$ cat src/rtl/ysyx_24090012_lsu_ext.sv
// Load/store unit bridging one EXU request at a time onto a word-wide SRAM port.
// Handles byte/half/word lane steering, load extension, alignment errors and an SRAM timeout.
module ysyx_24090012_lsu_ext #(
  parameter int ADDR_W      = 32,
  parameter int TIMEOUT_CYC = 256
) (
  input  logic              clk,
  input  logic              rst,
  input  logic              req_valid,
  output logic              req_ready,
  input  logic [ADDR_W-1:0] req_addr,
  input  logic              req_wen,
  input  logic [1:0]        req_size,
  input  logic              req_signed,
  input  logic [31:0]       req_wdata,
  output logic              resp_valid,
  input  logic              resp_ready,
  output logic [31:0]       resp_rdata,
  output logic              resp_err,
  output logic [ADDR_W-1:0] sram_addr,
  output logic              sram_valid,
  input  logic              sram_ready,
  input  logic [31:0]       sram_rdata,
  output logic [31:0]       sram_wdata,
  output logic [3:0]        sram_wmask,
  output logic              sram_wen
);

  typedef enum logic [1:0] {IDLE, REQ, RESP} state_t;

  localparam int CNT_W = (TIMEOUT_CYC > 1) ? $clog2(TIMEOUT_CYC) : 1;

  state_t             state_q, state_d;
  logic [ADDR_W-1:0]  addr_q, addr_d;
  logic [31:0]        wdata_q, wdata_d;
  logic [3:0]         wmask_q, wmask_d;
  logic               wen_q, wen_d;
  logic [1:0]         size_q, size_d;
  logic               sgn_q, sgn_d;
  logic [1:0]         off_q, off_d;
  logic [CNT_W-1:0]   cnt_q, cnt_d;
  logic [31:0]        rdata_q, rdata_d;
  logic               err_q, err_d;

  function automatic logic is_legal(input logic [1:0] size, input logic [1:0] off);
    case (size)
      2'd0:    is_legal = 1'b1;
      2'd1:    is_legal = ~off[0];
      2'd2:    is_legal = (off == 2'd0);
      default: is_legal = 1'b0;
    endcase
  endfunction

  function automatic logic [3:0] lane_mask(input logic [1:0] size, input logic [1:0] off);
    case (size)
      2'd0:    lane_mask = 4'b0001 << off;
      2'd1:    lane_mask = 4'b0011 << off;
      default: lane_mask = 4'b1111;
    endcase
  endfunction

  function automatic logic [31:0] load_extract(input logic [31:0] word, input logic [1:0] size,
                                               input logic [1:0] off, input logic sgn);
    logic [31:0] sh;
    sh = word >> {off, 3'b000};
    case (size)
      2'd0:    load_extract = {{24{sgn & sh[7]}}, sh[7:0]};
      2'd1:    load_extract = {{16{sgn & sh[15]}}, sh[15:0]};
      default: load_extract = sh;
    endcase
  endfunction

  always_comb begin
    state_d = state_q;
    addr_d  = addr_q;
    wdata_d = wdata_q;
    wmask_d = wmask_q;
    wen_d   = wen_q;
    size_d  = size_q;
    sgn_d   = sgn_q;
    off_d   = off_q;
    cnt_d   = cnt_q;
    rdata_d = rdata_q;
    err_d   = err_q;
    case (state_q)
      IDLE: begin
        if (req_valid) begin
          size_d  = req_size;
          sgn_d   = req_signed;
          off_d   = req_addr[1:0];
          rdata_d = 32'd0;
          if (is_legal(req_size, req_addr[1:0])) begin
            state_d = REQ;
            addr_d  = {req_addr[ADDR_W-1:2], 2'b00};
            wdata_d = req_wdata << {req_addr[1:0], 3'b000};
            wmask_d = req_wen ? lane_mask(req_size, req_addr[1:0]) : 4'b0000;
            wen_d   = req_wen;
            cnt_d   = '0;
            err_d   = 1'b0;
          end else begin
            // Misaligned or illegal size never touches the SRAM.
            state_d = RESP;
            err_d   = 1'b1;
          end
        end
      end
      REQ: begin
        if (sram_ready) begin
          state_d = RESP;
          rdata_d = wen_q ? 32'd0 : load_extract(sram_rdata, size_q, off_q, sgn_q);
          err_d   = 1'b0;
        end else if ((TIMEOUT_CYC > 0) && (cnt_q == CNT_W'(TIMEOUT_CYC - 1))) begin
          state_d = RESP;
          rdata_d = 32'd0;
          err_d   = 1'b1;
        end else begin
          cnt_d = cnt_q + CNT_W'(1);
        end
      end
      RESP: begin
        if (resp_ready) state_d = IDLE;
      end
      default: state_d = IDLE;
    endcase
  end

  always_ff @(posedge clk or posedge rst) begin
    if (rst) begin
      state_q <= IDLE;
      addr_q  <= '0;
      wdata_q <= '0;
      wmask_q <= '0;
      wen_q   <= 1'b0;
      size_q  <= '0;
      sgn_q   <= 1'b0;
      off_q   <= '0;
      cnt_q   <= '0;
      rdata_q <= '0;
      err_q   <= 1'b0;
    end else begin
      state_q <= state_d;
      addr_q  <= addr_d;
      wdata_q <= wdata_d;
      wmask_q <= wmask_d;
      wen_q   <= wen_d;
      size_q  <= size_d;
      sgn_q   <= sgn_d;
      off_q   <= off_d;
      cnt_q   <= cnt_d;
      rdata_q <= rdata_d;
      err_q   <= err_d;
    end
  end

  // Write strobes are qualified by state so a stale store never leaks outside REQ.
  assign req_ready  = (state_q == IDLE) & ~rst;
  assign sram_valid = (state_q == REQ);
  assign sram_addr  = addr_q;
  assign sram_wdata = wdata_q;
  assign sram_wmask = (state_q == REQ) ? wmask_q : 4'b0000;
  assign sram_wen   = (state_q == REQ) & wen_q;
  assign resp_valid = (state_q == RESP);
  assign resp_rdata = rdata_q;
  assign resp_err   = err_q;

endmodule

$ cat config.mk
export PLATFORM = ihp-sg13g2
export DESIGN_NAME = ysyx_24090012_lsu_ext
export DESIGN_NICKNAME = d
export VERILOG_FILES = /design/src/rtl/ysyx_24090012_lsu_ext.sv
export SDC_FILE = /design/constraint.sdc
export NUM_CORES = 1
export LEC_CHECK = 0
export BUFFER_PORTS_ARGS = -buffer_cell sg13g2_buf_1
export CORE_MARGIN = 18
export CORE_UTILIZATION = 35
export DETAILED_ROUTE_END_ITERATION = 16
export MAX_ROUTING_LAYER = Metal4
export SYNTH_ARGS = -nofsm -noshare
export SYNTH_HDL_FRONTEND = slang
export SYNTH_SLANG_ARGS = --single-unit
$ cat constraint.sdc
create_clock -name clk -period 2.9 [get_ports clk]
set_input_delay 0 -clock clk [delete_from_list [all_inputs] [get_ports clk]]
set_output_delay 0 -clock clk [all_outputs]
set_load 0.03 [all_outputs]
## Word-level counts from Yosys, hierarchy flattened

Cells that the tools add are included.

| storage, ports and cells | value |
|---|---|
| logic and storage cells | 72 |
| register bits | 115 |
| input port bits | 105 |
| output and inout bits | 105 |

| cells by class | value |
|---|---|
| bitwise operators | 6 |
| shifts and indexed selects | 4 |
| eq/ne operators | 12 |
| add/sub/neg operators | 1 |
| muxes and demuxes | 28 |
| reductions and logical operators | 10 |

Operators with widths:

| cell | count |
|---|---|
| $mux W32 | 4 |
| $pmux W32 S2 | 2 |
| $mux W8 | 4 |
| $shl A32 B5 Y32 | 1 |
| $shr A32 B5 Y32 | 1 |
| $pmux W8 S2 | 1 |
| $mux W2 | 5 |
| $reduce_and A3 Y1 | 3 |
| $add A8 B1 Y8 const B | 1 |
| $eq A8 B8 Y1 const B | 1 |
| $logic_not A2 Y1 | 4 |
| $mux W4 | 2 |
| $ne A2 B2 Y1 const B | 4 |
| $pmux W4 S2 | 1 |
| $eq A2 B1 Y1 const B | 3 |
| $mux W1 | 6 |
| $pmux W2 S3 | 1 |
| $reduce_and A5 Y1 | 1 |
| $and A1 B1 Y1 | 4 |
| $eq A2 B2 Y1 const B | 2 |
| $shl A1 B2 Y4 const A | 1 |
| $shl A2 B2 Y4 const A | 1 |
| $ne A3 B1 Y1 const B | 1 |
| $pmux W1 S3 | 1 |
| 5 further kinds | 6 |

## Longest topological paths before layout

Gate-level depths: netlist of run 1.

| depth | value |
|---|---|
| word-level depth | 7 |
| mapped depth | 9 |
| depth with buffers taken out | 5 |

## Worst setup path before layout of run 1

OpenSTA, ideal clock, no wires.

| timing | value |
|---|---|
| kind | reg-to-reg |
| start point | register state_q[1] |
| end point | register rdata_q[16] (netlist: resp_rdata[16]) |
| period minus slack after synthesis | 1111 ps |
| data arrival time | 984 ps |
| cell stages (with the launch flop) | 9 |
| buffers on the path | 4 |
| setup time | 128 ps |
| required time | 2772 ps |
| slack | 1789 ps |
| cell sequence | dfrbpq_1 -> buf_8 -> nand2b_2 -> or2_1 -> buf_4 -> or4_1 -> buf_4 -> buf_8 -> o21ai_1 |

| between the ends | value |
|---|---|
| word-level cells in the longest chain between the ends | 3 |
| elaborated cells on any way between the ends | 7 |
| classes of those cells | eq/ne: 3; mux: 1; reduce/logical: 3 |

Ends and longest elaborated chain:

| element | line | RTL |
|---|---|---|
| from (decl) | 33 | `state_t state_q, state_d;` |
| from (signal assigned) | 141 | `state_q <= state_d;` |
| $eq A2 B1 Y1 or $logic_not A2 Y1 (tied branches) | 85 | `case (state_q)` |
| $ne A3 B1 Y1 (no source line) (tied with other cells) | n/a |  |
| $reduce_and A3 Y1 (no source line) | n/a |  |
| to (signal assigned) | 150 | `rdata_q <= rdata_d;` |
| to (decl) | 42 | `logic [31:0] rdata_q, rdata_d;` |

Several ways; a longest one is shown, not always the timed one.
A chain may end at the register's enable or synchronous reset.

## Worst setup path after layout of run 1

| timing | value |
|---|---|
| start point | register off_q[1] |
| end point | register rdata_q[10] (netlist: resp_rdata[10]) |

| between the ends | value |
|---|---|
| word-level cells in the longest chain between the ends | 6 |

Ends and longest elaborated chain:

| element | line | RTL |
|---|---|---|
| from (decl) | 40 | `logic [1:0] off_q, off_d;` |
| from (signal assigned) | 136 | `off_q <= '0;` |
| from (signal assigned) | 148 | `off_q <= off_d;` |
| $shr A32 B5 Y32 (*) | 65 | `sh = word >> {off, 3'b000};` |
| $and A1 B1 Y1 | 67 | `2'd0: load_extract = {{24{sgn & sh[7]}}, sh[7:0]};` |
| $pmux W32 S2 (*) | 66 | `case (size)` |
| $mux W32 (*) | 110 | `rdata_d = wen_q ? 32'd0 : load_extract(sram_rdata, size_q, off_q, sgn_q);` |
| $mux W32 (*) | 108 | `if (sram_ready) begin` |
| $pmux W32 S2 (*) | 85 |  |

Every way passes the cells marked *; elsewhere a longest branch is shown, timed or not.

==> metrics.md, run 1 <==
| Metric | Value |
|---|---|
| Internal Power | `5.66 mW` |
| Syn Inst Count | `640` |
| Register area share after synthesis | `49.5%` |
| CTS tree | `done` |
| Worst-case clock buffer depth | `3` |
| P_sw | `between 2 and 2.5 mW` |
| Min Tclk post-route | `roughly 1.6 ns` |
| Fin. Hold Viols | `0` |
| Fin area | `0.0158 mm2` |
| Slowest stage delay, CP | `~0.42 ns` |
| Cts bufs inserted | `49` |
| Input/output buffers | `207` |
| Per-cell routed wire length | `30.6 um` |
| Root buffer cell | `buf_8` |
| ANT nets after route | `0` |
| Top-area cell type share of the netlist area | `49.5%` |
| Crit-path cells | `buf_1 > buf_1 > mux2_1 > a221oi_1 > dlygate4sd3_1 > o21ai_1` |
| Fin Setup TNS | `0 ns` |
| Clock tree sinks | `115` |
| Placed cell areas | `between 0.01 and 0.015 mm2` |
| Sequential power share | `42.4%` |
| Overall Global Routing Usage | `12.2%` |
| Max FO, Critical Path | `8` |
| Fin cells | `1015` |
| Via density per instance | `around 6` |
| CP required | `3.14 ns` |
| Tapcell Cnt | `0` |
| Crit-path slowest cell | `dlygate4sd3_1` |
| Switching portion of total power | `29.7%` |
| Cts repair resizes | `0` |
| Synthesis Warnings | `1` |
| Clock Latency Late Sink | `0.36 ns` |
| Crit. End Element | `flop` |
| Distinct cell type count after synthesis | `34` |
| Combinational Power Share | `29.3%` |
| P&R area growth vs syn | `39.2%` |
| Die W | `216 um` |
| Vias in the first global route | `around 6400` |
| First-pass DRT Iterations | `4` |
| Core area | `around 0.032 mm2` |
| DP Worst Slack | `1.31 ns` |
| Flops & latches, synth | `around 120` |
| Max-cap violations | `0` |
| Most common cell after layout, fill and taps aside | `buf_1` |
| Most frequent cells in the layout | `281 x buf_1, 115 x dfrbpq_1, 101 x o21ai_1` |
| Worst min path class | `in2reg` |
| Leakage power figure | `roughly 1100 nW` |
| Mapped Area | `0.0114 mm2` |
| Final setup violation count | `0` |
| Worst hold slack | `0.00147 ns` |
| PwrDens | `509 mW/mm2` |
| Max Used Layer | `Metal4` |
| Routed vias | `6036` |
| Gpl congestion | `0.749` |
| Peak VDD IR | `6.34 mV` |
| Die height | `approximately 220 um` |
| Final #Nets | `1109` |
| Setup WS post-layout | `1.26 ns` |
| Post-Route WL | `roughly 31 mm` |
| Die area | `0.0468 mm2` |
| Slew Limit Fails | `0` |
| DRT iter0 DRCs | `between 300 and 400` |
| Setup Skew | `0.00467 ns` |
| Metal3 Routed Length | `14.4 mm` |
| Metal4 Routed Length | `about 600 um` |
| Initial core utilization | `35.6%` |
| Crit Path Class | `reg2reg` |
| Worst slew margin | `84.5%` |
| DR DRC count | `0` |
| Pin count of the biggest net entering global routing | `17` |
| Cells after DPL | `slightly below 900` |
| Fraction of layout instances using a drive strength above 1 | `6.01%` |
| Post-synth top area cell | `dfrbpq_1` |
| Syn avg cell area | `17.8 um2` |
| DRT Metal2 WL | `roughly 16 mm` |
| Num ports | `210` |
| Status | `finished with violations` |
| Synth area leaders | `dfrbpq_1 50%, mux2_1 15%, o21ai_1 8.1%` |
| GRT overflow | `0` |
| WP data arrival | `1.88 ns` |
| FMAX | `608 MHz` |
| Clk pwr share | `28.4%` |
| Failing checks | `max-fanout violations` |
| Antenna violations before repair | `0` |
| First-pass GRT wire length | `47.2 mm` |
| Post-DP HPWL | `23.2 mm` |
| Rows | `47` |
| Fin crit share | `between 50% and 60%` |
| Most frequent cell on the critical path | `buf_1` |
| Maximum level of the CTS H-tree | `5` |
| Worst-Margin Slew | `approximately 0.39 ns` |
| Pins over their fanout limit | `1` |
| RSZ-0062 raised after global routing | `no` |
| CP startpoint kind | `flop` |
| Clock transition at path regs | `0.02 ns` |
| N_diodes | `0` |
repair_timing:
item,CTS,global route
hold buffers,88,0
hold endpoints to repair,98,0
setup buffers,0,0
final cells by class:
cell class | count | area, um2
inverters | 27 | 149
tie cells | 2 | 14.5
flip-flops and latches | 115 | 5630
clock inverters | 13 | 70.8
multi-input cells | 440 | 4990
clock buffers | 49 | 1500
repair buffers | 369 | 3480
fillers | 1805 | 16100
power groups by stage:
stage | combinational [mW] | clock [mW] | sequential (mW)
after floorplan | 1.13 | 0 | 3.87
after global placement | 2.22 | 0 | 3.43
after detailed placement | 2.26 | 0 | 3.42
after CTS | 2.36 | 2.31 | 3.42
after global routing | 2.55 | 2.40 | 3.49
final | 2.36 | 2.29 | 3.42
state kept, by name, summed over array words and instances (netlist names), 2 cells and up:
name and count:
cnt_q 8, off_q 2, resp_rdata 32, size_q 2, sram_addr 30, sram_wdata 32
state_q 2, wmask_q 4
cell usage after synthesis:
library cell	instances
nor4_2	1
nand2b_2	2
a22oi_1	2
nor2b_1	6
buf_8	5
nand2_2	2
o21ai_1	101
nor3_2	4
nand4_1	4
dfrbpq_1	115
nor3_1	8
and4_1	3
nand3_1	5
nand2b_1	11
inv_2	1
or4_1	2
and3_1	7
a221oi_1	24
nor2_1	38
a21o_1	8
buf_1	26
nor4_1	2
inv_1	26
or2_1	6
mux4_1	1
and2_1	15
nand2_1	55
a21oi_1	37
tielo	1
buf_4	11
nor2_2	2
or3_1	1
buf_2	15
mux2_1	93
logic make-up (layout without fill, tap and decap cells):
| logic type | count (synthesis) | count (layout) | share of synthesized area (%) |
|---|---|---|---|
| other cells | 1 | 2 | 0.0638 |
| buf+inv | 84 | 458 | 6.60 |
| simple gates | 174 | 174 | 13.5 |
| flops | 115 | 115 | 49.5 |
| compound gates | 172 | 172 | 15.1 |
| mux | 94 | 94 | 15.2 |
final timing paths:
kind	cells past startpoint	slack (ns)	startpoint	to
worst max-delay path	6	1.26	off_q[1]	resp_rdata[10]
worst min-delay path	3	0.001	req_addr[1]	off_q[1]
worst max register to register	6	1.26	off_q[1]	resp_rdata[10]
worst min register to register	2	0.29	cnt_q[7]	cnt_q[7]
max in group asynchronous	7	1.71	rst	sram_addr[27]
min in group asynchronous	3	0.32	rst	wen_q
metrics by stage:
stage	power (mW)	util, %
global route	8.43	49.5
detailed placement	5.68	40.1
CTS	8.09	49.5
finish	8.06	49.5
global placement	5.65	40.1
floorplan	5.00	-
layer usage:
layer   track usage [%]  up-vias
Metal1                -     3086
Metal5                -        -
Metal3             14.1       99
Metal4                0        0
Metal2             22.0     2851
worst max-delay path, delay by kind of cell (launching register included):
family	cells	cell delay, ns
AOI/OAI and AO/OA	2	0.22
muxes	1	0.23
DFF	1	0.21
buffers and inverters	3	0.85
No activity file was read; power rests on OpenSTA's default activity.
==> inputs of run 2 (changes only) <==
ABC_AREA = 1   (was default)
clock period = 1.34 ns   (was 2.9 ns; I/O delays follow)
==> run 2 against run 1 <==
Utilization rose by 2.5 points. Clock-buffer cell count did not move. Flip-flop and latch count did not move. Register-to-register slack got worse by 1.2 ns. Die area fell by 2.3%. Combinational power rose by 110%. The flow finishes with violations (negative hold slack, max-fanout violations). First-iteration DRC count fell by 33%. Cell area rose by 1.2%. Sequential power rose by 110%. Largest cell class unchanged. Clock power rose by 120%. Via count fell by 0.66%. Non-clock buffer count rose by 30.
==> metrics.md, run 2 <==
| Metric | Value |
|---|---|
| Core area | `0.0308 mm2` |
| Clock tree sinks | `115` |
| Input/output buffers | `207` |
| Crit. End Element | `flop` |
| PwrDens | `1070 mW/mm2` |
| DRT iter0 DRCs | `between 200 and 250` |
| Post-DP HPWL | `between 20 and 25 mm` |
| Pins over their fanout limit | `1` |
| Setup WS post-layout | `0.0865 ns` |
| Fin. Hold Viols | `1` |
| FMAX | `798 MHz` |
| Synth area leaders | `dfrbpq_1 51%, mux2_1 7.1%, nand2_1 6.2%` |
| Slew Limit Fails | `0` |
| Fin Setup TNS | `0 ns` |
| Final #Nets | `about 1200` |
| CP required | `about 1.6 ns` |
| Fraction of layout instances using a drive strength above 1 | `13.4%` |
| Worst R2R Start | `state_q[1]` |
| Worst Hold Path EP | `state_q[1]` |
| Fin area | `0.0160 mm2` |
| Clock Latency Late Sink | `between 0.3 and 0.4 ns` |
| DP Worst Slack | `0.0973 ns` |
| WP data arrival | `around 1.5 ns` |
| Max-cap violations | `0` |
| Cts bufs inserted | `49` |
| Rows | `46` |
| Cells after DPL | `942` |
| Critical R2R Capture | `sram_addr[6]` |
| Status | `finished with violations` |
| Top-area cell type share of the netlist area | `50.9%` |
| Post-synthesis simple-gate area fraction | `21.8%` |
| Die W | `around 210 um` |
| Post-synth top area cell | `dfrbpq_1` |
| Commonest cells post-synth | `115 x dfrbpq_1, 95 x nand2_1, 69 x o21ai_1` |
| Largest family of logic cells by synthesized area | `simple AND/OR/NAND/NOR gates` |
| Num ports | `210` |
| Vias in the first global route | `around 6400` |
| Worst hold slack | `-0.00269 ns` |
| Area share of xor/xnor cells in the synthesized design | `0.525%` |
| ANT nets after route | `0` |
| Setup Skew | `0.00628 ns` |
| Die height | `214 um` |
| Metal3 Routed Length | `13.6 mm` |
| Worst min path class | `in2reg` |
| P&R area growth vs syn | `44.9%` |
| Final core utilization | `52.1%` |
| Metal4 Routed Length | `354 um` |
| Crit Path Class | `reg2reg` |
| Min Tclk post-route | `1.25 ns` |
| Peak VDD IR | `16.4 mV` |
| Hold_sp | `sram_ready` |
| Overall Global Routing Usage | `11.6%` |
| CP startpoint kind | `flop` |
| Primary FF master, synth | `dfrbpq_1` |
| Worst slew margin | `85.8%` |
| Syn avg cell area | `~16 um2` |
| Initial core utilization | `35.9%` |
| Tapcell Cnt | `0` |
| Synthesis Warnings | `1` |
| DR DRC count | `0` |
| Placed cell areas | `roughly 0.013 mm2` |
| Root buffer cell | `buf_8` |
| Maximum level of the CTS H-tree | `5` |
| Flops & latches, synth | `between 100 and 150` |
| Antenna violations before repair | `0` |
| N_diodes | `0` |
| Per-cell routed wire length | `26.1 um` |
| Final setup violation count | `0` |
| GRT overflow | `0` |
| Max FO, Critical Path | `8` |
| Register-to-Register Path Depth | `7` |
| Fin cells | `1103` |
| Most frequent cell after synthesis | `dfrbpq_1` |
| Die area | `about 0.046 mm2` |
| Register area share after synthesis | `between 50% and 60%` |
| Via density per instance | `5.44` |
| Syn Inst Count | `about 690` |
| Most frequent cells in the layout | `282 x buf_1, 111 x dfrbpq_1, 95 x nand2_1, 95 x dlygate4sd3_1` |
| Mux cell area share after synthesis | `7.05%` |
| Clock transition at path regs | `around 0.020 ns` |
| Total power draw | `about 17 mW` |
| Routed vias | `between 5000 and 6000` |
| FF-to-FF setup slack | `0.09 ns` |
| First-pass GRT wire length | `43.7 mm` |
| Gpl congestion | `0.714` |
| Hold Path Depth | `5` |
| RSZ-0062 raised after global routing | `no` |
| Most common cell after layout, fill and taps aside | `buf_1` |
| CTS tree | `done` |
| Distinct cell type count after synthesis | `29` |
| Mapped Area | `0.0111 mm2` |
| Worst-case clock buffer depth | `3` |
| Pin count of the biggest net entering global routing | `17` |
| First-pass DRT Iterations | `4` |
| Leakage power figure | `1050 nW` |
| Worst-Margin Slew | `0.355 ns` |
| Compound-Gate Fraction of Synth Area | `12.4%` |
| Fin crit share | `93.5%` |
| Failing checks | `negative hold slack, max-fanout violations` |
| Post-Route WL | `28.8 mm` |
| DRT Metal2 WL | `around 15 mm` |
run 2: cells by family (layout without fill, tap and decap cells):
kind of cell | Yosys count | in the layout
and+or+nand+nor | 274 | 274
xor gates and xnor gates | 4 | 4
DFF | 115 | 115
muxes | 43 | 43
buffers and inverters | 108 | 521
AOI/OAI and AO/OA | 144 | 144
other | 1 | 2
run 2: what timing repair did:
action / in CTS / in global routing
endpoints found under the setup margin: 0 / 5
hold buffers: 96 / 0
gates resized for setup: 0 / 8
setup buffers: 0 / 4
hold endpoints to repair: 83 / 0
run 2: cell type report:
class	instances	area, um2
tie cells	2	14.5
repair buffers	399	3830
clock buffers	49	1500
flip-flops and latches	115	5640
inverters	60	348
fillers	1756	14800
clock inverters	13	70.8
multi-input cells	465	4620
run 2: power breakdown:
part           switching [mW]  internal, mW
combinational            3.20          1.81
clock                    1.40          3.56
sequential              0.538          6.62
run 2: layer usage:
metal   up-vias  track usage (%)  share of wire, %
Metal1     3172                -                 -
Metal4        0           0.0581               1.2
Metal3       68             14.2                47
Metal5        -                -                 0
Metal2     2756             19.8                52
run 2: worst max-delay path by stage:
| stage | startpoint | endpoint | cells past startpoint |
|---|---|---|---|
| 4_1_cts | cnt_q[0] | state_q[1] | 7 |
| 6_report | state_q[1] | sram_addr[6] | 7 |
| 3_3_place_gp | state_q[0] | sram_addr[4] | 7 |
| 3_5_place_dp | req_addr[0] | sram_addr[9] | 8 |
| 2_1_floorplan | rst | cnt_q[0] | 1 |
| 5_1_grt | state_q[1] | sram_addr[7] | 7 |
run 2: critical path: stages (launching register included):
cell and delay, ns:
dfrbpq_1 0.21, nor2_1 0.09, inv_1 0.06, nor2_1 0.09, nand2_1 0.15, buf_2 0.15, buf_1 0.19, mux2_1 0.19
==> inputs of run 3 (changes only) <==
clock period = 1.07 ns   (was 1.34 ns; I/O delays follow)
==> run 3 against run 2 <==
Cell area grew 6.3%. Clock power rose by 25%. Fmax increased by 14%. Via count is 3.6% higher. Die area unchanged. Combinational power increased by 41%. The flow finishes with violations (max-fanout violations, negative setup slack). Critical endpoint is now resp_rdata[10]. Total power grew 30%.
==> metrics.md, run 3 (synthesized netlist as in run 2, its figures left out) <==
| Metric | Value |
|---|---|
| Most frequent cells in the layout | `290 x buf_1, 109 x dfrbpq_1, 93 x dlygate4sd3_1` |
| Die area | `around 0.046 mm2` |
| CP Launch Point | `state_q[0]` |
| PwrDens | `1310 mW/mm2` |
| Final setup violation count | `22` |
| Clock transition at path regs | `0.02 ns` |
| Via density per instance | `between 5 and 6` |
| DP Worst Slack | `-0.136 ns` |
| CP startpoint kind | `flop` |
| CTS tree | `done` |
| Crit Path Class | `reg2reg` |
| Peak VDD IR | `about 18 mV` |
| Input/output buffers | `around 210` |
| Final #Nets | `1254` |
| Worst-case clock buffer depth | `3` |
| Core area | `between 0.03 and 0.04 mm2` |
| Fin Setup TNS | `-0.433 ns` |
| Slew Limit Fails | `0` |
| RSZ-0062 raised after global routing | `yes` |
| Post-Route WL | `roughly 30 mm` |
| Routed vias | `6212` |
| ANT nets after route | `0` |
| GRT overflow | `0` |
| Min Tclk post-route | `1.10 ns` |
| Most common cell after layout, fill and taps aside | `buf_1` |
| DR DRC count | `0` |
| Fill count | `between 1500 and 2000` |
| Fin area | `roughly 0.017 mm2` |
| Metal3 Routed Length | `around 14 mm` |
| Maximum level of the CTS H-tree | `5` |
| DRT Metal2 WL | `15.6 mm` |
| Max-cap violations | `0` |
| Fraction of layout instances using a drive strength above 1 | `roughly 19%` |
| FMAX | `~900 MHz` |
| Total power draw | `22.3 mW` |
| Setup WS post-layout | `-0.0306 ns` |
| Worst hold slack | `0.0364 ns` |
| Failing checks | `max-fanout violations, negative setup slack` |
| Worst-Margin Slew | `0.242 ns` |
| Num ports | `210` |
| Cells after DPL | `989` |
| Fin cells | `1160` |
| Overall Global Routing Usage | `12.0%` |
| Pins over their fanout limit | `1` |
| Worst R2R Start | `state_q[0]` |
| Fin. Hold Viols | `0` |
| N_diodes | `0` |
| Per-cell routed wire length | `between 20 and 30 um` |
| Final core utilization | `55.4%` |
| First-pass DRT Iterations | `4` |
| Setup Skew | `0.0158 ns` |
| Status | `finished with violations` |
| Fin crit share | `103%` |
| Max Used Layer | `Metal4` |
| Clock Latency Late Sink | `0.37 ns` |
| Initial core utilization | `35.9%` |
| Leakage power figure | `1010 nW` |
| Die W | `214 um` |
| Cts bufs inserted | `49` |
| Clock tree sinks | `115` |
| First-pass GRT wire length | `45.4 mm` |
| Metal4 Routed Length | `876 um` |
| P&R area growth vs syn | `54.1%` |
| Root buffer cell | `buf_8` |
| CP required | `roughly 1.3 ns` |
| Antenna violations before repair | `0` |
| Gpl congestion | `0.724` |
| Post-DP HPWL | `22.2 mm` |
| Rows | `46` |
| Pin count of the biggest net entering global routing | `17` |
| Tapcell Cnt | `0` |
| Vias in the first global route | `6678` |
| Worst slew margin | `90.3%` |
| WP data arrival | `1.35 ns` |
| Crit. End Element | `flop` |
| Die height | `214 um` |
| Placed cell areas | `0.0134 mm2` |
| Max FO, Critical Path | `7` |
| Worst min path class | `in2reg` |
| Hold_sp | `sram_rdata[21]` |
| DRT iter0 DRCs | `between 200 and 300` |
==> run 3: cell types whose count changed in the layout (fill, tap and decap cells not counted), sizes merged <==
cell         before  now
dlygate4sd3      95   93
buf             353  412
==> run 3: worst max-delay path: stages, from the launching register on <==
cell,delay [ns]
dfrbpq_2,0.21
inv_4,0.03
nor2_2,0.07
buf_8,0.10
inv_8,0.03
nor2_2,0.07
buf_2,0.10
nand2_2,0.06
nand2_2,0.08
buf_4,0.15
nand2_2,0.06
nand2_2,0.03
==> run 3: final timing paths <==
| check | endpoint | slack (ns) | depth (start not counted) |
|---|---|---|---|
| hold / removal | resp_rdata[13] | 0.04 | 6 |
| setup / recovery | resp_rdata[10] | -0.03 | 11 |
| min in group asynchronous | sram_addr[16] | 0.28 | 3 |
| setup reg to reg | resp_rdata[10] | -0.03 | 11 |
| hold reg to reg | resp_rdata[19] | 0.28 | 2 |
| max in group asynchronous | resp_rdata[15] | 0.38 | 5 |
==> run 3: where the power goes <==
group | internal, mW | switching (mW) | total [mW]
sequential | 8.29 | 0.682 | 8.98
combinational | 2.82 | 4.24 | 7.06
clock | 4.46 | 1.76 | 6.21
total | 15.6 | 6.68 | 22.3
==> run 3: per-layer routing <==
metal / vias up / track usage [%]
Metal5: - / -
Metal3: 111 / 14.3
Metal4: 0 / 0.320
Metal2: 2808 / 20.8
Metal1: 3293 / -
==> run 3: cell type report <==
cell class	instances	area [um2]	area share [%]
repair buffers	456	4750	27.9
clock buffers	49	1500	8.82
clock inverters	13	70.8	0.415
multi-input cells	465	4690	27.5
flip-flops and latches	115	5640	33.1
inverters	60	370	2.17
tie cells	2	14.5	0.0851
==> run 3: timing repair <==
| item | 4_1_cts | 5_1_grt |
|---|---|---|
| endpoints found under the setup margin | 104 | 111 |
| pin swaps | 3 | 17 |
| setup buffers | 9 | 10 |
| hold buffers | 92 | 1 |
| hold endpoints to repair | 79 | 1 |
| gates resized for setup | 36 | 46 |
